--- src/rtl/xor32_descrambler.sv ---
// xor32_descrambler
//   Word-serial XOR keystream descrambler for 32-bit frames. A Galois LFSR
//   is seeded per frame and advanced once per accepted word; each accepted
//   word is XORed with the current keystream word into a single output
//   register (1-cycle latency, full throughput with valid/ready on both sides).
//
// Parameters
//   POLY       Galois feedback taps
//   FRAME_LEN  words per frame (1..65535)
//
// Ports
//   clk, rst         rising-edge clock, synchronous active-high reset
//   seed_valid/seed  seed load, honoured only while idle (zero seed -> all ones)
//   in_valid/in_ready/in_data     scrambled word input handshake
//   out_valid/out_ready/out_data  descrambled word output handshake
//   busy             high while a frame is in progress
//   frame_done       one-cycle pulse after the last word of a frame is accepted
//
// Optional feature (macro XOR32_DESCR_PARITY_EN)
//   in_par   even parity of the scrambled word
//   out_perr parity error flag travelling with out_data
module xor32_descrambler #(
    parameter logic [31:0] POLY      = 32'h04C11DB7,
    parameter int unsigned FRAME_LEN = 16
) (
    input  logic        clk,
    input  logic        rst,
    input  logic        seed_valid,
    input  logic [31:0] seed,
    input  logic        in_valid,
    output logic        in_ready,
    input  logic [31:0] in_data,
    output logic        out_valid,
    input  logic        out_ready,
    output logic [31:0] out_data,
    output logic        busy,
    output logic        frame_done
`ifdef XOR32_DESCR_PARITY_EN
    ,
    input  logic        in_par,
    output logic        out_perr
`endif
);

    typedef enum logic {
        S_IDLE = 1'b0,
        S_RUN  = 1'b1
    } state_t;

    state_t      r_state;
    logic [31:0] r_key;
    logic [15:0] r_cnt;
    logic        r_out_valid;
    logic [31:0] r_out_data;
    logic        r_frame_done;

    logic        w_accept;
    logic        w_last;
    logic [31:0] w_key_next;

    // Input readiness depends only on state and the output slot, never on in_valid.
    assign in_ready   = (r_state == S_RUN) && (!r_out_valid || out_ready);
    assign w_accept   = in_valid && in_ready;
    assign w_last     = (r_cnt == 16'(FRAME_LEN - 1));
    assign w_key_next = {r_key[30:0], 1'b0} ^ (r_key[31] ? POLY : '0);

    assign out_valid  = r_out_valid;
    assign out_data   = r_out_data;
    assign busy       = (r_state == S_RUN);
    assign frame_done = r_frame_done;

    always_ff @(posedge clk) begin
        if (rst) begin
            r_state      <= S_IDLE;
            r_key        <= '0;
            r_cnt        <= '0;
            r_out_valid  <= 1'b0;
            r_out_data   <= '0;
            r_frame_done <= 1'b0;
        end else begin
            r_frame_done <= 1'b0;

            case (r_state)
                S_IDLE: begin
                    if (seed_valid) begin
                        // An all-zero seed would lock the LFSR at zero.
                        r_key   <= (seed == '0) ? '1 : seed;
                        r_cnt   <= '0;
                        r_state <= S_RUN;
                    end
                end
                S_RUN: begin
                    if (w_accept) begin
                        r_key <= w_key_next;
                        r_cnt <= r_cnt + 16'd1;
                        if (w_last) begin
                            r_state      <= S_IDLE;
                            r_frame_done <= 1'b1;
                        end
                    end
                end
                default: r_state <= S_IDLE;
            endcase

            // Output slot: reload on accept (also when draining the same cycle),
            // otherwise empty it once consumed. Data is held when not reloaded.
            if (w_accept) begin
                r_out_valid <= 1'b1;
                r_out_data  <= in_data ^ r_key;
            end else if (r_out_valid && out_ready) begin
                r_out_valid <= 1'b0;
            end
        end
    end

`ifdef XOR32_DESCR_PARITY_EN
    logic r_out_perr;

    assign out_perr = r_out_perr;

    always_ff @(posedge clk) begin
        if (rst) begin
            r_out_perr <= 1'b0;
        end else if (w_accept) begin
            r_out_perr <= (^in_data) ^ in_par;
        end
    end
`endif

endmodule

--- config.mk ---
export PLATFORM = asap7
export DESIGN_NAME = xor32_descrambler
export DESIGN_NICKNAME = d
export VERILOG_FILES = /design/src/rtl/xor32_descrambler.sv
export SDC_FILE = /design/constraint.sdc
export NUM_CORES = 1
export LEC_CHECK = 0
export ABC_AREA = 1
export BUFFER_PORTS_ARGS = -buffer_cell BUFx2_ASAP7_75t_R
export CAP_MARGIN = 10
export CORE_MARGIN = 1.5
export CORE_UTILIZATION = 57
export CORNER = TC
export DETAILED_ROUTE_END_ITERATION = 7
export PLACE_DENSITY = 0.83
export SYNTH_ARGS = -nofsm -noshare
export SYNTH_HDL_FRONTEND = slang
export SYNTH_SLANG_ARGS = --single-unit
--- constraint.sdc ---
# times in ps, capacitances in fF
create_clock -name clk -period 300 [get_ports clk]
set_clock_uncertainty 20 [all_clocks]
set_input_delay 45 -clock clk [delete_from_list [all_inputs] [get_ports clk]]
set_output_delay 45 -clock clk [all_outputs]
set_load 10 [all_outputs]
==> impl_results.md, run 1 <==
* Status: completed
* Critical Path AT at 233 ps
* Vias at 4932
* Place WS at between 4 and 5 ps
* Port buffer count at 104
* Final-stage net count at 727
* Commonest cells in the netlist: 96 x NAND2x1, 83 x DFFHQNx1, 50 x INVx1, 40 x NOR2x1, 39 x OAI21x1
* Initial Utilization at 59.0%
* VDD IR-drop max at 6.30 mV
* Hold Crit Class: input pin to register
* First-pass GRT wire length at 2200 µm
* Vias in the first global route at 4796
* Synthesis-to-finish area growth at 16.4%
* Worst-margin pin slew at 163 ps
* Sw power at 269 µW
* Total power at 895 µW
* Critical Path Sink Type: primary output
* Overall die area at roughly 200 µm²
* Core Region at 120 µm²
* Reg power frac at 42.2%
* Leak at approximately 0.069 µW
* Post-Place Cell Area at 79.0 µm²
* CTS tree: done
* Net Sw Frac at between 30% and 40%
* Setup tns final at 0 ps
* Final Cycle Share at about 99%
* GPL Wtd Cong at 0.525
* CTS H-tree lvls at 3
* Layout cell share with drive strength beyond 1 at 39.4%
* Max clock buf depth at 2
* Worst Hold Launch: seed[3]
* CP startpoint kind: register
* Critical path required time at 235 ps
* Syn Std Cell Area at approximately 71 µm²
* Largest net degree at the start of global routing at 67
* Syn nets at 629
* Cell count after synthesis at 560
* Kind of cell adding the most delay to the critical path: buffers and inverters
* Max Cap Violations at 0
* Library cells used by synthesis at 26
* Crit path max fanout at 66
* Clock latency on the worst-skew pair at 65 ps
* RSZ-0062 raised after global routing: yes
* Pwr Density at 10900 nW/µm²
* Clk slew on worst S/H paths at 26 ps
* # setup viols final at 0
* Yosys warnings at 1
* Syn avg cell area at around 0.13 µm²
* WL final at 1360 µm
* Root Driver: BUFx4
* Clock sink count at 83
* Sequential area share after synthesis at 34.3%
* Reg2reg start: busy$_SDFF_PP0_
* Final core utilization at 68.6%
* #FFs+latches synth at 83
* Post-synth top area cell: DFFHQNx1
* Post-route cell area at 82.0 µm²
* Top-count cell post-synth: NAND2x1
* Crit path time final at 298 ps
* Setup CP Type: register to primary output
* Number of antenna diodes at 0
* Area of the multi-input gates at 41.3 µm²
* Final Max Slew Viols at 0
* Slew margin rel. at ~49%
* Critical Path Slowest Stage Cell: DFFHQNx1
* Int Pwr at 626 µW
* Num CTS Buffers at 9
* Drt wl/cell at 1.84 µm
* CP Launch Point: busy$_SDFF_PP0_
* GRT Overall Usage at 8.46%
* Drt first-iter violations at 113
* Residual DRC count at 0
* Final ANT Viol Nets at 0
* Cell Rows at 40
* Comb power frac at approximately 28%
* Clock power frac at 30.0%
* Fill cell count at approximately 660
* CP peak stage delay at 60 ps
* Die height at 14.1 µm
* Fmax at between 3000 and 4000 MHz
* Half-perimeter wire length after placement at 1030 µm
* FF/Latch Area at 24.2 µm²
* Post-synth ARST share at 0%
* Die Span X at 14.1 µm
* Final Hold Vio Count at 0
* Setup ws final at between 1.5 and 2 ps
* Post-synth top area share at 34.3%
* Top cells by area, synth: DFFHQNx1 34%, NAND2x1 12%, XOR2x2 7.3%
* Grt total ovfl at 0
* CP bufs+invs at 3
* Main synth FF type: DFFHQNx1
* Reg2reg setup slack at 15 ps
* Vias per cell at approximately 6.6
* I/O Pins at 105
* CP cell instances: INVx2 > BUFx10 > BUFx12f
* First-pass DRT Iterations at 4
## kinds of logic (layout without fill, tap and decap cells)
group | count (synthesis) | count (layout) | synth area share [%]
AND/OR/NAND/NOR | 195 | 195 | 24.8
AO/OA/AOI/OAI | 151 | 151 | 23.6
buffers and inverters | 86 | 189 | 7.07
flip-flops | 83 | 83 | 34.3
XOR/XNOR | 45 | 45 | 10.2
## final timing paths
check / to / cells after the start
setup / recovery: busy / 3
hold / removal: r_key[3]$_SDFFE_PP0P_ / 4
setup reg to reg: r_key[24]$_SDFFE_PP0P_ / 7
hold reg to reg: r_cnt[1]$_SDFFE_PP0P_ / 1
## layer usage
metal | GRT usage, % | wire length [µm] | part of all wire, % | up-vias
M4 | 2.97 | 126 | 9.2 | 72
M6 | 0 | 0 | 0 | 0
M3 | 16.0 | 630 | 46 | 258
M5 | 4.18 | 95 | 7.0 | 0
M7 | 0 | 0 | 0 | -
M1 | - | - | - | 2000
M2 | 18.5 | 512 | 38 | 2602
## cell type report
cell class | instances | share of cell area (%)
Clock buffer | 16 | 2.93
Inverter | 52 | 2.84
Multi-Input combinational cell | 391 | 50.4
Sequential cell | 83 | 29.5
Tap cell | 80 | 2.84
Timing Repair Buffer | 121 | 11.5
## what timing repair did
action                                  CTS  global route
resized for setup                         4             3
setup buffers                             0             2
hold endpoints to repair                  2             1
pin swaps                                 0             1
hold buffers                              2             1
endpoints found under the setup margin    1            17
## state kept, by name, indices dropped and copies added (netlist names)
register / flops
busy: 1
frame_done: 1
out_data: 32
out_valid: 1
r_cnt: 16
r_key: 32
## tightest hold or removal path, delay by kind of cell
kind                   cells  cell delay, ps
AOI/OAI and AO/OA          2              20
buffers and inverters      1              16
and+or+nand+nor            1              23
## power groups by stage
| stage | Sequential, µW | Combinational [µW] | Clock, µW |
|---|---|---|---|
| 6_report | 378 | 249 | 268 |
| 5_1_grt | 379 | 260 | 282 |
| 4_1_cts | 378 | 247 | 270 |
| 3_5_place_dp | 392 | 246 | 0 |
| 3_3_place_gp | 391 | 243 | 0 |
| 2_1_floorplan | 388 | 208 | 0 |
## stage by stage
| step | std cells | hold slack (ps) |
|---|---|---|
| floorplan | 560 | 33.4 |
| global placement | 722 | 34.4 |
| detailed placement | 722 | 36.2 |
| CTS | 740 | 1.62 |
| global route | 743 | 0.930 |
| finish | 743 | 2.97 |
## layout by cell type (no fill, tap or decap)
master and n:
AND4x1 3, OR2x2 34, AND3x1 10, AO21x1 38
NOR3x1 1, BUFx4f 2, NAND2x2 1, BUFx3 11
BUFx2 106, INVx4 1, AO31x2 1, BUFx10 5
DFFHQNx1 83, AND2x2 6, BUFx12f 1, OA211x2 33
OAI21x1 39, INVx1 50, INVx2 1, NOR2x1 40
BUFx24 1, AOI21x1 37, OR3x1 1, NAND2x1 96
AOI211x1 1, XOR2x2 32, NAND3x1 3, BUFx6f 2
OA21x2 2, BUFx4 9, XNOR2x2 13
Power figures use the tool's default switching activity.
==> run 2: changes to the inputs <==
--- a/config.mk
+++ b/config.mk
@@ -12,7 +12,7 @@
 export CORE_UTILIZATION = 57
 export CORNER = TC
 export DETAILED_ROUTE_END_ITERATION = 7
-export PLACE_DENSITY = 0.83
+export PLACE_DENSITY = 0.82
 export SYNTH_ARGS = -nofsm -noshare
 export SYNTH_HDL_FRONTEND = slang
 export SYNTH_SLANG_ARGS = --single-unit
==> impl_results.md, run 2 (synthesis results as in run 1) <==
* Final Max Slew Viols at 0 (unchanged)
* Critical path required time at 331 ps (was 235 ps)
* Crit path time final at 290 ps (was 298 ps)
* Slew margin rel. at 67.7% (was 48.9%)
* Setup CP Type: register to register (was register to primary output)
* Critical Path AT at 321 ps (was 233 ps)
* Crit path max fanout at 20 (was 66)
* VDD IR-drop max at 6.08 mV (was 6.30 mV)
* First-pass GRT wire length at 2220 µm (was 2200 µm)
* Core Region at 120 µm² (unchanged)
* CTS tree: done (unchanged)
* GRT Overall Usage at 8.56% (was 8.46%)
* Critical Path Sink Type: register (was primary output)
* Vias at 4895 (was 4932)
* CTS H-tree lvls at 3 (unchanged)
* Die height at 14.1 µm (unchanged)
* Root Driver: BUFx4 (unchanged)
* Most frequent cells in the layout: 108 x BUFx2, 96 x NAND2x1, 83 x DFFHQNx1 (was 106 x BUFx2, 96 x NAND2x1, 83 x DFFHQNx1)
* Layout Cells excl Fill at 746 (was 743)
* WL final at 1370 µm (was 1360 µm)
* Final Cycle Share at 96.5% (was 99.3%)
* RSZ-0062 raised after global routing: yes (unchanged)
* Initial Utilization at 59.0% (unchanged)
* Final-stage net count at 730 (was 727)
* Num CTS Buffers at 9 (unchanged)
* Clock latency on the worst-skew pair at 65 ps (about the same)
* Port buffer count at 104 (unchanged)
* Final Hold Vio Count at 0 (unchanged)
* Max Cap Violations at 0 (unchanged)
* Vias per cell at 6.56 (was 6.64)
* I/O Pins at 105 (unchanged)
* Die Span X at 14.1 µm (unchanged)
* Grt total ovfl at 0 (unchanged)
* Overall die area at 199 µm² (unchanged)
* Vias in the first global route at 4879 (was 4796)
* Max clock buf depth at 2 (unchanged)
* Half-perimeter wire length after placement at 1030 µm (about the same)
* Placed insts at 722 (unchanged)
* Status: completed (unchanged)
* Residual DRC count at 0 (unchanged)
* Number of antenna diodes at 0 (unchanged)
* # setup viols final at 0 (unchanged)
* Hold Crit Class: input pin to register (unchanged)
* Fmax at 3450 MHz (was 3360 MHz)
* Final ANT Viol Nets at 0 (unchanged)
* Synthesis-to-finish area growth at 16.5% (was 16.4%)
* Drt wl/cell at 1.84 µm (about the same)
* CP startpoint kind: register (unchanged)
* GPL Wtd Cong at 0.526 (was 0.525)
* Leak at 0.0694 µW (about the same)
* Cell Rows at 40 (unchanged)
* Clock sink count at 83 (unchanged)
* Drt first-iter violations at 91 (was 113)
* Layout cell share with drive strength beyond 1 at 39.6% (was 39.4%)
* Pwr Density at 10700 nW/µm² (was 10900 nW/µm²)
* Clk slew on worst S/H paths at 27 ps (was 26 ps)
* Most common cell after layout, fill and taps aside: BUFx2 (unchanged)
* Post-Place Cell Area at 79.0 µm² (about the same)
* Worst-margin pin slew at 104 ps (was 163 ps)
* Post-route cell area at 82.1 µm² (was 82.0 µm²)
* Largest net degree at the start of global routing at 67 (unchanged)
* First-pass DRT Iterations at 3 (was 4)
==> run 2: cell types whose count changed in the layout (fill, tap and decap cells not counted), moves of 2 or more <==
cell    before  now
BUFx10       5    3
BUFx4f       2    4
BUFx2      106  108
INVx3        0    2
==> run 2: worst max-delay path, cell delays in order (launching register included) <==
cell and delay [ps]:
DFFHQNx1 63, INVx2 18, OAI21x1 20, OAI21x1 38, INVx3 28, BUFx4f 38
AO21x1 31, AOI21x1 14
==> run 2: timing repair <==
item / 4_1_cts / 5_1_grt
gates cloned: 0 / 0
gates resized for setup: 4 / 3
pin swaps: 0 / 1
endpoints found under the hold margin: 2 / 3
hold buffers: 2 / 3
setup buffers: 0 / 3
setup endpoints to repair: 1 / 21
==> run 2: metrics by stage <==
stage / setup TNS [ps] / hold WS, ps / total power, µW / setup slack, ps / utilization [%]
floorplan: 0 / 33.4 / 596 / 28.3 / -
global placement: 0 / 34.4 / 634 / 10.3 / 66.1
detailed placement: 0 / 35.7 / 637 / 2.74 / 66.1
CTS: -1.31 / 0.975 / 876 / -1.31 / 68.1
global route: 0 / -0.0523 / 902 / 0.820 / 68.7
finish: 0 / 3.00 / 877 / 10.4 / 68.7
==> run 2: path summary, 6_finish.rpt <==
check / endpoint / start / cells after the start / slack, ps
min: r_key[25]$_SDFFE_PP0P_ / seed[25] / 4 / 3
min reg2reg: r_cnt[1]$_SDFFE_PP0P_ / r_cnt[1]$_SDFFE_PP0P_ / 1 / 35
max reg2reg: r_key[21]$_SDFFE_PP0P_ / busy$_SDFF_PP0_ / 7 / 10
max: r_key[21]$_SDFFE_PP0P_ / busy$_SDFF_PP0_ / 7 / 10
==> run 2: metal layers <==
| layer | GRT usage (%) | up-vias | routed length, µm |
|---|---|---|---|
| M4 | 2.31 | 76 | 107 |
| M5 | 4.36 | 0 | 90 |
| M3 | 16.8 | 238 | 659 |
| M1 | - | 2006 | - |
| M2 | 18.6 | 2575 | 514 |
| M7 | 0 | - | 0 |
| M6 | 0 | 0 | 0 |
==> run 2: cell type report <==
cell class,instances,area [µm²]
multi-input cells,391,41.3
fillers,645,37.4
flip-flops and latches,83,24.2
repair buffers,124,9.77
well taps,80,2.33
inverters,52,2.32
clock buffers,15,2.11
clock inverters,1,0.0729
==> run 2: report_power, final <==
group / internal [µW] / total, µW / switching [µW] / leakage, µW
Combinational: 113 / 250 / 137 / 0.0479
Clock: 134 / 250 / 116 / 0.00289
Sequential: 359 / 377 / 18.8 / 0.0186
Total: 606 / 877 / 272 / 0.0694
==> run 3: changes to the inputs <==
--- a/config.mk
+++ b/config.mk
@@ -5,14 +5,15 @@
 export SDC_FILE = /design/constraint.sdc
 export NUM_CORES = 1
 export LEC_CHECK = 0
-export ABC_AREA = 1
 export BUFFER_PORTS_ARGS = -buffer_cell BUFx2_ASAP7_75t_R
 export CAP_MARGIN = 10
+export CELL_PAD_IN_SITES_DETAIL_PLACEMENT = 2
+export CELL_PAD_IN_SITES_GLOBAL_PLACEMENT = 2
 export CORE_MARGIN = 1.5
-export CORE_UTILIZATION = 57
+export CORE_UTILIZATION = 36
 export CORNER = TC
 export DETAILED_ROUTE_END_ITERATION = 7
-export PLACE_DENSITY = 0.82
+export PLACE_DENSITY = 0.81
 export SYNTH_ARGS = -nofsm -noshare
 export SYNTH_HDL_FRONTEND = slang
 export SYNTH_SLANG_ARGS = --single-unit
==> impl_results.md, run 3 <==
* Final-stage net count at 673 (was 730)
* Overall die area at 275 µm² (was 199 µm²)
* Reg2reg setup slack at 9 ps (was 10 ps)
* Top-count cell post-synth: DFFHQNx1 (was NAND2x1)
* Final Cycle Share at 97.1% (was 96.5%)
* Max clock buf depth at 2 (unchanged)
* Yosys warnings at 1 (unchanged)
* Cell count after synthesis at 500 (was 560)
* Clock sink count at 83 (unchanged)
* VDD IR-drop max at 2.45 mV (was 6.08 mV)
* Grt total ovfl at 0 (unchanged)
* Setup crit end: out_data[22]$_SDFFE_PP0P_ (was r_key[21]$_SDFFE_PP0P_)
* Simple-gate portion of the synthesized area at 22.6% (was 24.8%)
* M2 Track Usage GR at 17.0% (was 18.6%)
* CP bufs+invs at 3 (unchanged)
* Reg2reg path depth at 5 (was 7)
* Residual DRC count at 0 (unchanged)
* Top cells by area, synth: DFFHQNx1 36%, OA211x2 12%, XOR2x2 7.7% (was DFFHQNx1 34%, NAND2x1 12%, XOR2x2 7.3%)
* Largest net degree at the start of global routing at 51 (was 67)
* Net Sw Frac at 31.3% (was 30.9%)
* M3 Use GR at 14.6% (was 16.8%)
* Vias in the first global route at 5125 (was 4879)
* WL final at 1730 µm (was 1370 µm)
* GR Util M4 at 2.10% (was 2.31%)
* First-pass GRT wire length at 2690 µm (was 2220 µm)
* Max Cap Violations at 0 (unchanged)
* Die height at 16.6 µm (was 14.1 µm)
* Core Region at 179 µm² (was 120 µm²)
* Area of the multi-input gates at 36.9 µm² (was 41.3 µm²)
* GPL Wtd Cong at 0.524 (was 0.526)
* WP depth at 5 (was 7)
* Leak at 0.0683 µW (was 0.0694 µW)
* CP Launch Point: busy$_SDFF_PP0_ (unchanged)
* #FFs+latches synth at 83 (unchanged)
* CP startpoint kind: register (unchanged)
* Final Hold Vio Count at 0 (unchanged)
* CP cell instances: INVx3 > BUFx3 > AND3x1 > BUFx10 > OA211x2 (was INVx2 > OAI21x1 > OAI21x1 > INVx3 > BUFx4f > AO21x1 > AOI21x1)
* Pwr Density at 10400 nW/µm² (was 10700 nW/µm²)
* Final Max Slew Viols at 0 (unchanged)
* Slew margin rel. at 58.0% (was 67.7%)
* Post-synth ARST share at 0% (unchanged)
* Worst Hold Launch: rst (was seed[25])
* First-pass DRT Iterations at 3 (unchanged)
* CTS H-tree lvls at 3 (unchanged)
* Kind of cell adding the most delay to the critical path: flip-flops (was compound AO/OA/AOI/OAI gates)
* FF/Latch Area at 24.2 µm² (about the same)
* Adder-cell area share of the yosys netlist at 0% (unchanged)
* Fmax at 3430 MHz (was 3450 MHz)
* Critical Path AT at 324 ps (was 321 ps)
* Post-synth top area share at 36.5% (was 34.3%)
* Drt first-iter violations at 98 (was 91)
* RR Endpoint: out_data[22]$_SDFFE_PP0P_ (was r_key[21]$_SDFFE_PP0P_)
* Most frequent cells in the layout: 108 x BUFx2, 82 x DFFHQNx1, 69 x OA211x2 (was 108 x BUFx2, 96 x NAND2x1, 83 x DFFHQNx1)
* Status: completed (unchanged)
* Fill cell count at 1128 (was 645)
* Syn avg cell area at 0.133 µm² (was 0.126 µm²)
* Compound-Gate Fraction of Synth Area at 22.0% (was 23.6%)
* Sw power at 255 µW (was 272 µW)
* Hold Crit Class: input pin to register (unchanged)
* GRT busiest layer: M2 (unchanged)
* GRT Overall Usage at 7.59% (was 8.56%)
* Num CTS Buffers at 9 (unchanged)
* CP peak stage delay at 69 ps (was 63 ps)
* Die Span X at 16.6 µm (was 14.1 µm)
* Reg2reg start: busy$_SDFF_PP0_ (unchanged)
* Commonest cells in the netlist: 83 x DFFHQNx1, 69 x OA211x2, 41 x INVx1, 40 x OR3x1 (was 96 x NAND2x1, 83 x DFFHQNx1, 50 x INVx1, 40 x NOR2x1, 39 x OAI21x1)
* Port buffer count at 104 (unchanged)
* Post-synth top area cell: DFFHQNx1 (unchanged)
* Setup CP Type: register to register (unchanged)
* RSZ-0062 raised after global routing: no (was yes)
* WL M3 at 820 µm (was 659 µm)
* Crit path max fanout at 50 (was 20)
* Vias at 5195 (was 4895)
* Final ANT Viol Nets at 0 (unchanged)
* Reg power frac at 46.0% (was 43.0%)
* Sequential area share after synthesis at 36.5% (was 34.3%)
* Main synth FF type: DFFHQNx1 (unchanged)
* Syn Std Cell Area at 66.4 µm² (was 70.5 µm²)
* Routed M2 length at 710 µm (was 514 µm)
* I/O Pins at 105 (unchanged)
* Synthesis-to-finish area growth at 18.4% (was 16.5%)
* Setup tns final at 0 ps (unchanged)
* Xor and xnor area share after synthesis at 10.9% (was 10.2%)
* M4 WL post-DR at 110 µm (was 107 µm)
* Cell Rows at 49 (was 40)
* Initial Utilization at 37.0% (was 59.0%)
* Crit path time final at 291 ps (was 290 ps)
* Syn nets at 569 (was 629)
* # setup viols final at 0 (unchanged)
* Critical path required time at 333 ps (was 331 ps)
* Worst-margin pin slew at 134 ps (was 104 ps)
* Clock power frac at 26.3% (was 28.5%)
* Total power at 815 µW (was 877 µW)
* Clk slew on worst S/H paths at 27 ps (about the same)
* Clock latency on the worst-skew pair at 66 ps (was 65 ps)
* Library cells used by synthesis at 32 (was 26)
* Critical Path Sink Type: register (unchanged)
* Layout cell share with drive strength beyond 1 at 47.1% (was 39.6%)
* Critical Path Slowest Stage Cell: DFFHQNx2 (was DFFHQNx1)
* Drt wl/cell at 2.45 µm (was 1.84 µm)
* Root Driver: BUFx4 (unchanged)
* Most common cell after layout, fill and taps aside: BUFx2 (unchanged)
* CTS tree: done (unchanged)
* Number of antenna diodes at 0 (unchanged)
* Comb power frac at 27.7% (was 28.5%)
* Half-perimeter wire length after placement at 1280 µm (was 1030 µm)
* Vias per cell at 7.35 (was 6.56)
* Int Pwr at 560 µW (was 606 µW)
* Main combinational cell family by area after synthesis: simple AND/OR/NAND/NOR gates (unchanged)
-- run 3: metrics by stage --
| step | cells | hold slack, ps | util [%] | instance area (µm²) | setup slack [ps] |
|---|---|---|---|---|---|
| floorplan | 500 | 22.3 | - | 66.4 | 27.8 |
| global placement | 682 | 32.8 | 42.3 | 75.8 | 21.1 |
| detailed placement | 682 | 33.8 | 42.3 | 75.8 | 15.4 |
| CTS | 707 | 7.36 | 43.8 | 78.6 | 8.84 |
| global route | 707 | 6.50 | 43.8 | 78.6 | 2.75 |
| finish | 707 | 9.08 | 43.8 | 78.6 | 8.82 |
-- run 3: cell families after synthesis --
logic type      after synthesis
buf+inv                      87
xor+xnor                     45
flops                        83
simple gates                160
compound gates              125
-- run 3: worst min-delay path by stage --
stage                                   endpoint  slack, ps  cells past startpoint
after floorplan            frame_done$_SDFF_PP0_         22                      1
after global placement     r_cnt[3]$_SDFFE_PP0P_         33                      1
after detailed placement   r_cnt[3]$_SDFFE_PP0P_         34                      1
after CTS                 r_cnt[10]$_SDFFE_PP0P_          7                      4
after global routing      r_cnt[10]$_SDFFE_PP0P_          6                      4
final                     r_cnt[10]$_SDFFE_PP0P_          9                      4
-- run 3: worst reg2reg max path: cells and delay by family, from the launching register on --
family | cells | stage delay, ps
flip-flops | 1 | 69
buffers and inverters | 3 | 69
AO/OA/AOI/OAI | 1 | 89
AND/OR/NAND/NOR | 1 | 31
-- run 3: power groups by stage --
stage / registers [µW] / clock network [µW] / logic (µW)
after floorplan: 386 / 0 / 179
after global placement: 389 / 0 / 218
after detailed placement: 390 / 0 / 221
after CTS: 376 / 217 / 226
after global routing: 377 / 227 / 235
final: 375 / 214 / 225
-- run 3: final cells by class --
type / count / area share [%]
clock inverters: 3 / 0.278
inverters: 42 / 2.39
clock buffers: 13 / 1.93
well taps: 98 / 3.64
multi-input cells: 330 / 46.9
flip-flops and latches: 83 / 30.8
repair buffers: 138 / 14.1
-- run 3: what timing repair did --
action / CTS / global route
hold endpoints to repair: 4 / 0
endpoints found under the setup margin: 2 / 1
pin swaps: 0 / 0
setup buffers: 4 / 0
gates cloned: 1 / 0
resized for setup: 8 / 1
hold buffers: 4 / 0
-- run 3: layer usage --
layer | up-vias | share of wire [%]
M7 | - | 0
M6 | 0 | 0
M5 | 0 | 5.2
M4 | 76 | 6.4
M3 | 259 | 47
M2 | 2875 | 41
M1 | 1985 | -
